<file path="config.mk">
export PLATFORM = ihp-sg13g2
export DESIGN_NAME = rx_deformatter
export DESIGN_NICKNAME = d
export VERILOG_FILES = /design/src/rtl/rx_deformatter.sv
export SDC_FILE = /design/constraint.sdc
export NUM_CORES = 1
export LEC_CHECK = 0
export BUFFER_PORTS_ARGS = -buffer_cell sg13g2_buf_2
export CAP_MARGIN = 10
export CORE_AREA = 18 18 322 401
export CTS_CLUSTER_DIAMETER = 120
export DETAILED_ROUTE_END_ITERATION = 10
export DIE_AREA = 0 0 340 419
export HOLD_SLACK_MARGIN = 0.06
export PLACE_DENSITY_LB_ADDON = 0.3
export REMOVE_ABC_BUFFERS = 1
export SETUP_SLACK_MARGIN = 0.02
export SKIP_CTS_REPAIR_TIMING = 1
export SLEW_MARGIN = 20
export SYNTH_ARGS = -nofsm -noshare
export SYNTH_HDL_FRONTEND = slang
export SYNTH_SLANG_ARGS = --single-unit
</file>
<file path="constraint.sdc">
create_clock -name clk_250 -period 1.54 [get_ports clk_250]
set_input_delay 0.154 -clock clk_250 [delete_from_list [all_inputs] [get_ports clk_250]]
set_output_delay 0.154 -clock clk_250 [all_outputs]
set_load 0.05 [all_outputs]
</file>
<file path="src/rtl/rx_deformatter.sv">
// rx_deformatter: strips padding, locks to the orbit trailer, extracts CRC/link ID
// and rebuilds three 64-bit frames per BX from the 32-bit word + K stream.
module rx_deformatter #(
   parameter int          PAYLOAD_BX = 3559,
   parameter logic [31:0] COMMA_WORD = 32'h505050bc,
   parameter logic [31:0] PAD_WORD   = 32'hf7f7f7f7,
   parameter int          ERR_W      = 16
) (
   input  logic             clk_250,
   input  logic             rst,
   input  logic [31:0]      rxdata,
   input  logic [3:0]       rxcharisk,
   output logic [2:0][63:0] frames,
   output logic             frames_valid,
   output logic [11:0]      payload_bx,
   output logic [19:0]      link_id,
   output logic             link_id_valid,
   output logic [31:0]      crc_word,
   output logic             crc_valid,
   output logic             locked,
   output logic [ERR_W-1:0] framing_err_cnt,
   output logic [ERR_W-1:0] bxcount_err_cnt
);
   typedef enum logic [2:0] {HUNT, TRL_CRC, TRL_LID, TRL_END, COMMAS, PAYLOAD} state_t;
   localparam logic [11:0]      PBX     = 12'(PAYLOAD_BX);
   localparam logic [ERR_W-1:0] ERR_MAX = '1;
   state_t          state, state_nxt;
   logic [2:0]      widx, wi;
   logic [4:0][31:0] wbuf;
   logic [11:0]     bx_cnt;
   logic            is_pad, is_comma, is_data, is_bad;
   logic            crc_ld, lid_ld, lock_set, wr, bx_done, trl_chk, mid_err, bad_err, unlock, bx_clr;
   assign is_pad   = rxcharisk == 4'hf && rxdata == PAD_WORD;
   assign is_comma = rxcharisk == 4'b0001 && rxdata == COMMA_WORD;
   assign is_data  = rxcharisk == 4'h0;
   assign is_bad   = !is_pad && !is_comma && !is_data;
   always_ff @(posedge clk_250)
      state <= rst ? HUNT : state_nxt;
   always_comb begin
      state_nxt = state;
      if (is_bad) state_nxt = HUNT;
      else case (state)
         HUNT:    if (is_comma) state_nxt = TRL_CRC;
         TRL_CRC: if (is_data) state_nxt = TRL_LID;
         TRL_LID: state_nxt = is_data ? TRL_END : is_comma ? TRL_CRC : state;
         TRL_END: state_nxt = is_comma ? COMMAS : is_data ? HUNT : state;
         COMMAS:  if (is_data) state_nxt = PAYLOAD;
         PAYLOAD: if (is_comma) state_nxt = TRL_CRC;
         default: state_nxt = HUNT;
      endcase
   end
   always_comb begin
      crc_ld   = state == TRL_CRC && is_data;
      lid_ld   = state == TRL_LID && is_data;
      lock_set = state == TRL_END && is_comma;
      wr       = (state == COMMAS || state == PAYLOAD) && is_data;
      bx_done  = state == PAYLOAD && is_data && widx == 3'd5;
      trl_chk  = state == PAYLOAD && is_comma && widx == 3'd0;
      mid_err  = state == PAYLOAD && is_comma && widx != 3'd0;
      bad_err  = is_bad && locked;
      unlock   = is_bad || mid_err || (state == TRL_END && is_data);
      bx_clr   = is_comma && (state == HUNT || state == PAYLOAD);
      wi       = state == COMMAS ? 3'd0 : widx;
   end
   // Word 5 is never buffered: it goes straight into frames[2] alongside word 4.
   always_ff @(posedge clk_250) begin
      if (rst) begin
         frames          <= '0;
         frames_valid    <= 1'b0;
         payload_bx      <= '0;
         link_id         <= '0;
         link_id_valid   <= 1'b0;
         crc_word        <= '0;
         crc_valid       <= 1'b0;
         locked          <= 1'b0;
         framing_err_cnt <= '0;
         bxcount_err_cnt <= '0;
         widx            <= '0;
         wbuf            <= '0;
         bx_cnt          <= '0;
      end else begin
         frames_valid <= bx_done;
         crc_valid    <= crc_ld;
         if (crc_ld) crc_word <= rxdata;
         if (lid_ld) link_id <= {rxdata[9:0], rxdata[25:16]};
         if (wr) widx <= state == COMMAS ? 3'd1 : widx == 3'd5 ? 3'd0 : widx + 3'd1;
         if (bx_done) begin
            frames     <= {rxdata, wbuf[4], wbuf[3], wbuf[2], wbuf[1], wbuf[0]};
            payload_bx <= bx_cnt;
         end else if (wr) wbuf[wi] <= rxdata;
         bx_cnt <= bx_clr ? 12'd0 : (bx_done && bx_cnt != 12'hfff) ? bx_cnt + 12'd1 : bx_cnt;
         if (trl_chk && bx_cnt != PBX && bxcount_err_cnt != ERR_MAX)
            bxcount_err_cnt <= bxcount_err_cnt + 1'b1;
         if ((mid_err || bad_err) && framing_err_cnt != ERR_MAX)
            framing_err_cnt <= framing_err_cnt + 1'b1;
         locked        <= lock_set ? 1'b1 : unlock ? 1'b0 : locked;
         link_id_valid <= lock_set ? 1'b1 : bad_err ? 1'b0 : link_id_valid;
      end
   end
endmodule
</file>
[After elaboration in Yosys (flattened, before gate mapping)]
Cells that the tools add are included.
Cells by class
  add/subtract/negate cells: 4
  $mul: 0
  divide/modulo/power cells: 0
  order comparisons: 2
  eq/ne operators: 17
  shifts and indexed selects: 0
  muxes and demuxes: 17
  bitwise operators: 1
  reductions and logical operators: 40
Operators with widths (count)
  bitwise mux 160 bit: 1
  demux 32 bit (select 3 bit): 1
  adder 16 x 1 -> 16 bit (second input constant): 2
  equality test 32 x 31 -> 1 bit (second input constant): 1
  equality test 32 bit (second input constant): 1
  2-to-1 mux 32 bit: 1
  != test 16 bit (second input constant): 2
  2-to-1 mux 3 bit: 9
  != test 12 bit (second input constant): 2
  logical AND 1 bit: 21
  one-hot mux 3 bit (5 select lines): 1
  adder 12 x 1 -> 12 bit (second input constant): 1
  equality test 3 bit (second input constant): 3
  equality test 3 x 2 -> 1 bit (second input constant): 2
  logical NOT 3 bit: 2
  OR reduction 2 bit: 3
  logical OR 1 bit: 5
  equality test 4 x 1 -> 1 bit (second input constant): 1
  equality test 4 bit (second input constant): 1
  logical NOT 4 bit: 1
  less-than comparator 3 x 4 -> 1 bit (second input constant): 1
  2-to-1 mux 1 bit: 4
  != test 2 bit (second input constant): 2
  nonzero test 2 bit: 2
  9 further kinds: 11
Word-level totals
  register bits: 470
  bits in latches: 0
  memory bits (writable): 0
  bits in read-only memories: 0
  input bits: 38
  output and inout port bits: 292
  memories kept: 0

[Depth between registers and ports, before layout]
Gate-level depths: netlist (run 1).
  word-level depth: 9
  depth in mapped cells: 9

[Worst setup path after synthesis (run 1)]
No wires, ideal clock.
  path kind: input to register
  start point: in rxdata[21]
  end point: reg bxcount_err_cnt[10]
  library setup time: 121 ps
  arrival: 1437 ps
  data required time: 1419 ps
  setup slack: -18 ps
  stages: 9
  cell sequence: buf_8 -> nor4_2 -> nand4_1 -> or4_1 -> buf_4 -> nor4_2 -> nand4_1 -> xor2_1 -> nor2_2
On the way
  longest elaborated chain between the ends: 6
RTL lines
  from (decl): RTL line 11  | input logic [31:0] rxdata,
  equality test 32 x 31 -> 1 bit: RTL line 34  | assign is_comma = rxcharisk == 4'b0001 && rxdata == COMMA_WORD;
  logical AND 1 bit: RTL line 34
  logical AND 1 bit (2 in series): RTL line 58  | trl_chk = state == PAYLOAD && is_comma && widx == 3'd0;
  logical AND 1 bit (2 in series): RTL line 92  | if (trl_chk && bx_cnt != PBX && bxcount_err_cnt != ERR_MAX)
  to (signal assigned): RTL line 93  | bxcount_err_cnt <= bxcount_err_cnt + 1'b1;
  to (decl): RTL line 22  | output logic [ERR_W-1:0] bxcount_err_cnt
No other way between the ends.
A chain may end at the register's enable or synchronous reset.

[Worst setup path in the final report (run 1)]
  start point: reg widx[2]
  end point: reg bxcount_err_cnt[8]
On the way
  longest elaborated chain between the ends: 4
RTL lines
  from (decl): RTL line 28  | logic [2:0] widx, wi;
  from (signal assigned): RTL line 86  | if (wr) widx <= state == COMMAS ? 3'd1 : widx == 3'd5 ? 3'd0 : widx + 3'd1;
  logical NOT 3 bit: RTL line 58
  logical AND 1 bit: RTL line 58
  logical AND 1 bit (2 in series): RTL line 92
No other way between the ends.

==> results.cfg, run 1 <==
[status]
status = finished with violations
violations = fanout limit

[sta]
rsz0062_at_grt = true
setup_viol = 0
hold_viol = 0
tightest_slew_ns = 0.3261
slew_violations = 0
slew-limit-headroom_pct = 87.00
min_period_ns = 1.529
setup_ws_ns = 0.01145
fin_skew_ns = 0.05267
fanout_violations = 1
timing.final.crit_share_pct = 99.26
fmax_ghz = 0.6542

[power]
p_leak_uw = 4.334
ir_worst_vdd_mv = 19.18
p_per_area_nw_per_um2 = 563.1
p_total_uw = 28720

[clocking]
cts.sinks = 470
cts_root_buf = buf_16
insertion_delay_ns = 0.36
h-tree-depth = 4
clk_path_buf_depth = 3
cts_tree = built
clk_pin_slew_worst_paths_ns = 0.03
numCtsBuffers = 77

[setup_path]
cp.arrival_ns = 1.77
worstSetupStartpointType = register
worstSetupPathType = reg -> reg
r2r_cells = 9
cp.required_ns = 1.78
end_kind = register
worst_path_largest_cell_delay_ns = 0.28
worstPathCellList = nand2b_1 > or4_2 > a21o_2 > buf_2 > nor4_2 > buf_1 > nand2_2 > xor2_1 > nor2_1
cp_slowest_cell = or4_2
crit_fanout = 4

[placement]
pre_cts_ws_ns = -0.4740
placed_cell_area_um2 = 45950
dpl.cell_count = 3167
gp_congestion = 0.5400
port_buffers = 329
dp.final_hpwl_um = 74340

[layout]
final_common_cell = nand2_1
finalNonFillerCells = 3287
nets = 3320
utilization_pct = 44.04
fill_cells = 7016
regArea_um2 = 23030
areaGrowthSynthToFinish_pct = 35.20
drive_gt1_share_pct = 20.08
layout_common_cells = 833 x nand2_1, 470 x tiehi, 466 x dfrbpq_1
multi_input_area_um2 = 12960
final_area_um2 = 51010
num_antenna_cells = 0

[yosys]
synth_ff_type = dfrbpq_1
synth_cell_types = 40
ys_seq_elements = 470
synth.avg_cell_area_um2 = 17.13
synth_seq_area_share_pct = 61.03
syn_inst = 2203
syn_area_um2 = 37730
ys_warn_count = 1

[run]
cap_violations = 0

[die]
core-area_um2 = 115800
ioPinCount = 330
die_w_um = 340
tap_cells = 0
die_area_um2 = 142500
num_rows = 101
start_util_pct = 32.57
die-height_um = 419

[drt]
dr.pass1.iters = 4
num_vias = 17380
ant_nets = 0
drc_errors = 0
wirelength_um = 94760
via_per_inst = 5.286
routedWlPerCell_um = 28.83
drtIter0Drc = 662

[hold_path]
min_path_type = in -> reg
hold_path_depth = 4

[global_route]
track_usage_pct = 8.522
grt_first_pass_wirelength_um = 137900
grt_pass1_vias = 18120
grt_max_degree = 17
gr-total-overflow = 0
antenna_found_initial = 0
[state kept, by name, summed over array words and instances, names as in the netlist, 3 cells and up]
signal	flops
framing_err_cnt	16
wbuf	160
widx	3
state	3
bxcount_err_cnt	16
crc_word	32
link_id	20
payload_bx	12
frames	192
bx_cnt	12
[synth_stat cells, types with 2 or more instances]
master / instances / area (um2)
nand2_1: 855 / 6205
dfrbpq_1: 470 / 23020
a21oi_1: 432 / 3919
buf_1: 159 / 1154
nor2_1: 52 / 377.4
nand4_1: 23 / 250.4
nand3_1: 18 / 163.3
nor3_1: 18 / 163.3
xor2_1: 17 / 246.8
nor2b_1: 16 / 145.2
buf_8: 15 / 353.8
buf_2: 13 / 117.9
and4_1: 12 / 174.2
inv_1: 12 / 65.32
mux2_1: 10 / 181.4
o21ai_1: 8 / 72.58
and3_1: 7 / 88.91
and2_1: 6 / 54.43
a221oi_1: 5 / 72.58
buf_16: 5 / 226.8
nor4_2: 5 / 108.9
or2_1: 5 / 45.36
buf_4: 4 / 58.06
nand2b_1: 4 / 36.29
nor3_2: 4 / 65.32
nor4_1: 4 / 43.55
or3_1: 4 / 50.80
xnor2_1: 4 / 58.06
or4_1: 3 / 43.55
a21o_1: 2 / 25.40
nor2_2: 2 / 21.77
[metrics by stage]
stage,TNS (ns),hold slack (ns)
finish,0,0.1886
detailed placement,-45.61,0.2820
floorplan,-1619.79,0.2067
CTS,-7.416,0.1201
global route,-6.059,0.06246
global placement,-34.78,0.2780
[worst max-delay path, delay by kind of cell (launching register included)]
kind | cells | cell delay [ns]
xor gates and xnor gates | 1 | 0.10
and+or+nand+nor | 5 | 0.69
buffers and inverters | 2 | 0.22
DFF | 1 | 0.19
AOI/OAI and AO/OA | 1 | 0.19
[cell families (layout without fill, tap and decap cells)]
group / Yosys count / after routing / synth area share (%)
AOI/OAI and AO/OA: 449 / 449 / 10.91
buffers and inverters: 208 / 823 / 5.237
and+or+nand+nor: 1044 / 1044 / 21.52
DFF: 470 / 470 / 61.03
other: 1 / 470 / 0.01924
xor gates and xnor gates: 21 / 21 / 0.8080
muxes: 10 / 10 / 0.4809
[cell type report]
cell class | instances | share of cell area (%)
Clock buffer | 83 | 7.339
Clock inverter | 1 | 0.01423
Inverter | 12 | 0.1281
Tie cell | 470 | 6.688
Timing Repair Buffer | 727 | 15.27
Multi-Input combinational cell | 1524 | 25.40
Sequential cell | 470 | 45.16
[report_power, final]
part / total, uW / internal [uW] / switching [uW]
clock: 11600 / 7780 / 3860
combinational: 532 / 122 / 410
sequential: 16500 / 16500 / 0.0000000000174
[routing by layer]
metal   vias to the layer above  wire, um  global-route usage, %
Metal5                        -         0                      0
Metal4                        0      1256                      0
Metal3                      197     43940                  14.34
Metal2                     7877     49560                  20.30
Metal1                     9302         -                      -
[path summary, 6_finish.rpt]
check                                       startpoint                              end  slack (ns)
worst min register to register  wbuf[118]$_SDFFE_PP0P_         frames[118]$_SDFFE_PP0P_        0.28
worst min-delay path                         rxdata[7]           wbuf[135]$_SDFFE_PP0P_        0.19
worst max-delay path              widx[2]$_SDFFE_PP0P_  bxcount_err_cnt[8]$_SDFFE_PP0P_        0.01
worst max register to register    widx[2]$_SDFFE_PP0P_  bxcount_err_cnt[8]$_SDFFE_PP0P_        0.01
No activity file was read; power rests on OpenSTA's default activity.
==> run 2: changes to the inputs <==
--- a/config.mk
+++ b/config.mk
@@ -7,13 +7,12 @@
 export LEC_CHECK = 0
 export BUFFER_PORTS_ARGS = -buffer_cell sg13g2_buf_2
 export CAP_MARGIN = 10
-export CORE_AREA = 18 18 322 401
+export CORE_AREA = 18 18 358 361
 export CTS_CLUSTER_DIAMETER = 120
 export DETAILED_ROUTE_END_ITERATION = 10
-export DIE_AREA = 0 0 340 419
+export DIE_AREA = 0 0 376 379
 export HOLD_SLACK_MARGIN = 0.06
 export PLACE_DENSITY_LB_ADDON = 0.3
-export REMOVE_ABC_BUFFERS = 1
 export SETUP_SLACK_MARGIN = 0.02
 export SKIP_CTS_REPAIR_TIMING = 1
 export SLEW_MARGIN = 20
==> run 2 against run 1 <==
  * The run still ends with fanout limit unresolved
  * Critical path depth rose by 2
  * Clock power barely moved
  * Core utilization fell by 1.2 points
  * Global-route usage rose by 0.46 points
  * Critical path type is now in -> reg
  * Largest cell class unchanged
==> results.cfg, run 2 (synthesized netlist as in run 1, its figures left out) <==
[power]
ir_worst_vdd_mv = 24.08
clkPwrFrac_pct = 40.7
seq_power_share_pct = 57.3
p_leak_uw = 4.364
power_switching_uw = 4402
p_per_area_nw_per_um2 = 584.2
sw_frac_of_total_pct = 15.24
pwr-share-comb_pct = 2.0
internal-power_uw = 24480

[setup_path]
r2r_cells = 7
crit_fanout = 7
worstSetupPathType = in -> reg
worstSetupStartpointType = input pin
cp_common_cell = buf_1
r2r_end = frames[169]$_SDFFE_PP0P_
worstPathCellList = buf_2 > and4_1 > nand3b_1 > buf_1 > nor4_2 > nand2_2 > o21ai_1 > buf_8 > buf_1 > and3_2 > mux2_1
worst_path_largest_cell_delay_ns = 0.22
cp.required_ns = 1.74
reg2reg_from = widx[1]$_SDFFE_PP0P_
cp.arrival_ns = 1.65
end_kind = register
cp_slowest_cell = and4_1
rrSetupSlack_ns = 0.10

[placement]
dp.final_hpwl_um = 77060
placed_cell_area_um2 = 45490
port_buffers = 329
pre_cts_ws_ns = -0.2984
gp_congestion = 0.5701

[drt]
ant_nets = 0
routedLengthmetal2_um = 51000
via_per_inst = 5.248
num_vias = 17130
dr.pass1.iters = 5
metal3WireLength_um = 47470
routedWlPerCell_um = 30.46
drc_errors = 0
dr_wl_metal4_um = 954
wirelength_um = 99450
drtIter0Drc = 728

[sta]
fin_skew_ns = 0.03181
fmax_ghz = 0.6892
timing.final.crit_share_pct = 94.22
slew_violations = 0
fanout_violations = 1
rsz0062_at_grt = true
slew-limit-headroom_pct = 76.71
tightest_slew_ns = 0.5839
setup_ws_ns = 0.08902
min_period_ns = 1.451
hold_viol = 0
setup-tns-final_ns = 0
setup_viol = 0

[layout]
final_common_cell = nand2_1
largest_reg_flops = 192
nets = 3297
final_area_um2 = 49440
largest_register = frames
areaGrowthSynthToFinish_pct = 31.05
fill_cells = 7080
reg_top3 = frames (192), wbuf (160), crc_word (32)
drive_gt1_share_pct = 17.30
layout_common_cells = 855 x nand2_1, 470 x tiehi, 461 x dfrbpq_1
num_antenna_cells = 0

[global_route]
grt_busiest_layer = Metal2
gr-total-overflow = 0
grt_first_pass_wirelength_um = 141900
antenna_found_initial = 0
metal3_usage_pct = 15.50
track_usage_pct = 8.983
grtUsagemetal2_pct = 20.94
grt_max_degree = 17
grt_pass1_vias = 17840
use_metal4_pct = 0.002965

[die]
die_area_um2 = 142500
num_rows = 90
start_util_pct = 32.68
tap_cells = 0
die_w_um = 376
core-area_um2 = 115500
ioPinCount = 330
die-height_um = 379

[clocking]
numCtsBuffers = 78
cts.sinks = 470
cts_root_buf = buf_16
clk_path_buf_depth = 3
insertion_delay_ns = 0.35
clk_pin_slew_worst_paths_ns = 0.02
cts_tree = built
h-tree-depth = 4

[status]
status = finished with violations
violations = fanout limit

[hold_path]
min_path_type = in -> reg
hold-path-endpoint = frames[166]$_SDFFE_PP0P_
min_from = rxdata[6]
hold_path_depth = 4

[run]
cap_violations = 0
## run 2: changes by cell type in the layout (fill, tap and decap cells not counted), sizes merged
cell         change
buf             -16
inv              +1
dlygate4sd3      -7
## run 2: power by group through the flow
stage / Combinational (uW) / Clock [uW] / Sequential (uW)
CTS: 576 / 11900 / 16500
finish: 582 / 11800 / 16500
global route: 661 / 12400 / 16500
floorplan: 325 / 0 / 16700
detailed placement: 576 / 0 / 16700
global placement: 578 / 0 / 16700
## run 2: worst max-delay path: cells and delay by family
kind	cells	cell delay, ns
AOI/OAI and AO/OA	1	0.10
buffers and inverters	4	0.42
muxes	1	0.16
and+or+nand+nor	5	0.82
## run 2: worst max-delay path by stage
stage / slack [ns] / start / depth (start not counted) / end
CTS: -0.02 / state[1]$_SDFFE_PP0P_ / 9 / frames[187]$_SDFFE_PP0P_
global placement: -0.28 / rxdata[22] / 12 / framing_err_cnt[3]$_SDFFE_PP0P_
floorplan: 0.02 / rxdata[31] / 9 / framing_err_cnt[8]$_SDFFE_PP0P_
finish: 0.09 / rxdata[7] / 11 / framing_err_cnt[8]$_SDFFE_PP0P_
global route: -0.005 / state[0]$_SDFFE_PP0P_ / 7 / bxcount_err_cnt[10]$_SDFFE_PP0P_
detailed placement: -0.30 / rxdata[20] / 12 / framing_err_cnt[13]$_SDFFE_PP0P_
## run 2: area by class of cell
class                      count  area (um2)  share of cell area [%]
clock inverter                 2       18.14                 0.03670
tie                          470        3411                   6.899
clock buffer                  84        3767                   7.619
inverter                      12       65.32                  0.1321
sequential                   470       23040                   46.60
timing repair buffer         703        6385                   12.91
multi-input combinational   1524       12750                   25.80
## run 2: stage by stage
step	std cells	power, uW	hold slack (ns)	util (%)
after floorplan	2672	17000	0.2731	-
after global placement	3166	17250	0.2790	39.39
after detailed placement	3167	17250	0.2804	39.40
after CTS	3253	29050	0.1063	42.68
after global routing	3265	29580	0.09476	42.82
final	3265	28890	0.1830	42.82
## run 2: metal layers
| metal | part of all wire [%] | up-vias |
|---|---|---|
| Metal5 | 0.024 | - |
| Metal4 | 0.96 | 5 |
| Metal3 | 48 | 178 |
| Metal2 | 51 | 7720 |
| Metal1 | - | 9231 |
==> run 3: changes to the inputs <==
--- a/config.mk
+++ b/config.mk
@@ -12,9 +12,11 @@
 export DETAILED_ROUTE_END_ITERATION = 10
 export DIE_AREA = 0 0 376 379
 export HOLD_SLACK_MARGIN = 0.06
-export PLACE_DENSITY_LB_ADDON = 0.3
+export PLACE_DENSITY = 0.57
+export REMOVE_ABC_BUFFERS = 1
 export SETUP_SLACK_MARGIN = 0.02
 export SKIP_CTS_REPAIR_TIMING = 1
+export SKIP_LAST_GASP = 1
 export SLEW_MARGIN = 20
 export SYNTH_ARGS = -nofsm -noshare
 export SYNTH_HDL_FRONTEND = slang
==> run 3 against run 2 <==
  * The flow still finishes with violations (fanout limit)
  * Routed wire length down 4.5%
  * Setup slack improved by 0.014 ns
  * Via count rose by 0.70%
  * Cell count shrank 0.46%
  * Fmax increased by 0.97%
  * Count of clock-buffer cells in the layout fell by 3
  * Hold slack worse by 0.0015 ns
  * Clock power is essentially flat
  * Combinational power decreased by 13%
  * Sequential share of layout area decreased by 0.37 points
  * Non-clock buffer count down 13
==> results.cfg, run 3 (synthesized netlist as in run 1, its figures left out) <==
[drt]
routedWlPerCell_um = 29.22
ant_nets = 0
metal3WireLength_um = 43970
routedLengthmetal2_um = 49700
wirelength_um = 94960
via_per_inst = 5.309
dr.pass1.iters = 4
drc_errors = 0
drtIter0Drc = 780
num_vias = 17250
dr_wl_metal4_um = 1265

[die]
start_util_pct = 32.68
die-height_um = 379
core-area_um2 = 115500
ioPinCount = 330
die_area_um2 = 142500
die_w_um = 376
tap_cells = 0
num_rows = 90

[run]
cap_violations = 0

[layout]
largest_register = frames
num_antenna_cells = 0
largest_reg_flops = 192
areaGrowthSynthToFinish_pct = 32.00
final_common_cell = nand2_1
finalNonFillerCells = 3250
drive_gt1_share_pct = 17.88
fill_cells = 7003
layout_common_cells = 852 x nand2_1, 470 x tiehi, 469 x dfrbpq_1
nets = 3283
reg_top3 = frames (192), wbuf (160), crc_word (32)
utilization_pct = 43.14
final_area_um2 = 49800

[sta]
tightest_slew_ns = 0.3115
fanout_violations = 1
rsz0062_at_grt = true
setup_viol = 0
fmax_ghz = 0.6959
slew_violations = 0
setup-tns-final_ns = 0
slew-limit-headroom_pct = 87.58
hold_viol = 0
timing.final.crit_share_pct = 93.31
fin_skew_ns = 0.03257
min_period_ns = 1.437

[clocking]
h-tree-depth = 4
cts.sinks = 470
cts_root_buf = buf_16
insertion_delay_ns = 0.35
cts_tree = built
clk_path_buf_depth = 3
clk_pin_slew_worst_paths_ns = 0.03
numCtsBuffers = 77

[global_route]
grt_pass1_vias = 18120
gr-total-overflow = 0
grt_max_degree = 17
track_usage_pct = 8.604
grt_first_pass_wirelength_um = 140000
antenna_found_initial = 0

[placement]
gp_congestion = 0.5565
dp.final_hpwl_um = 75760
port_buffers = 329
placed_cell_area_um2 = 45910
dpl.cell_count = 3160

[power]
p_per_area_nw_per_um2 = 572.7
ir_worst_vdd_mv = 19.87
p_leak_uw = 4.365

[hold_path]
min_path_type = in -> reg
hold_path_depth = 4

[setup_path]
worstSetupStartpointType = register
r2r_cells = 8
crit_fanout = 5
worstSetupPathType = reg -> reg
cp.required_ns = 1.75
end_kind = register
cp.arrival_ns = 1.65

[status]
status = finished with violations
violations = fanout limit
run 3: path summary, 6_finish.rpt:
path,from,to,slack (ns)
min reg2reg,wbuf[0]$_SDFFE_PP0P_,frames[0]$_SDFFE_PP0P_,0.29
min,rxdata[26],wbuf[90]$_SDFFE_PP0P_,0.18
max,state[1]$_SDFFE_PP0P_,bx_cnt[2]$_SDFFE_PP0P_,0.10
max reg2reg,state[1]$_SDFFE_PP0P_,bx_cnt[2]$_SDFFE_PP0P_,0.10
run 3: power breakdown:
part	internal, uW	total (uW)	switching, uW
clock network	7650	11500	3820
logic	107	505	398
registers	16500	16500	0.0000000000278
total	24300	28500	4220
run 3: metal layers:
metal / track usage, % / vias to the layer above / part of all wire, %
Metal2: 20.44 / 7843 / 52
Metal1: - / 9204 / -
Metal3: 14.47 / 205 / 46
Metal4: 0.1008 / 2 / 1.3
Metal5: 0 / - / 0.031
run 3: stage by stage:
stage          total power, uW  hold WS (ns)  setup slack [ns]
2_1_floorplan            16800        0.2067            -7.970
6_report                 28520        0.1815            0.1030
5_1_grt                  29190       0.06049          0.008620
3_3_place_gp             17150        0.2812           -0.3042
4_1_cts                  28650       0.08463          -0.06056
3_5_place_dp             17150        0.2863           -0.2969
run 3: cell type report:
type | count | area, um2 | area share, %
flip-flops and latches | 470 | 23030 | 46.24
multi-input cells | 1524 | 12760 | 25.62
repair buffers | 690 | 6835 | 13.72
clock buffers | 81 | 3674 | 7.378
tie cells | 470 | 3411 | 6.850
inverters | 12 | 65.32 | 0.1312
clock inverters | 3 | 29.03 | 0.05829
run 3: critical path, cell delays in order (launching register included):
cell	delay, ns
dfrbpq_1	0.17
buf_1	0.11
nor2b_1	0.10
nand2_1	0.10
or3_1	0.24
a21oi_1	0.22
nand3_1	0.17
xor2_1	0.14
nor2_1	0.08
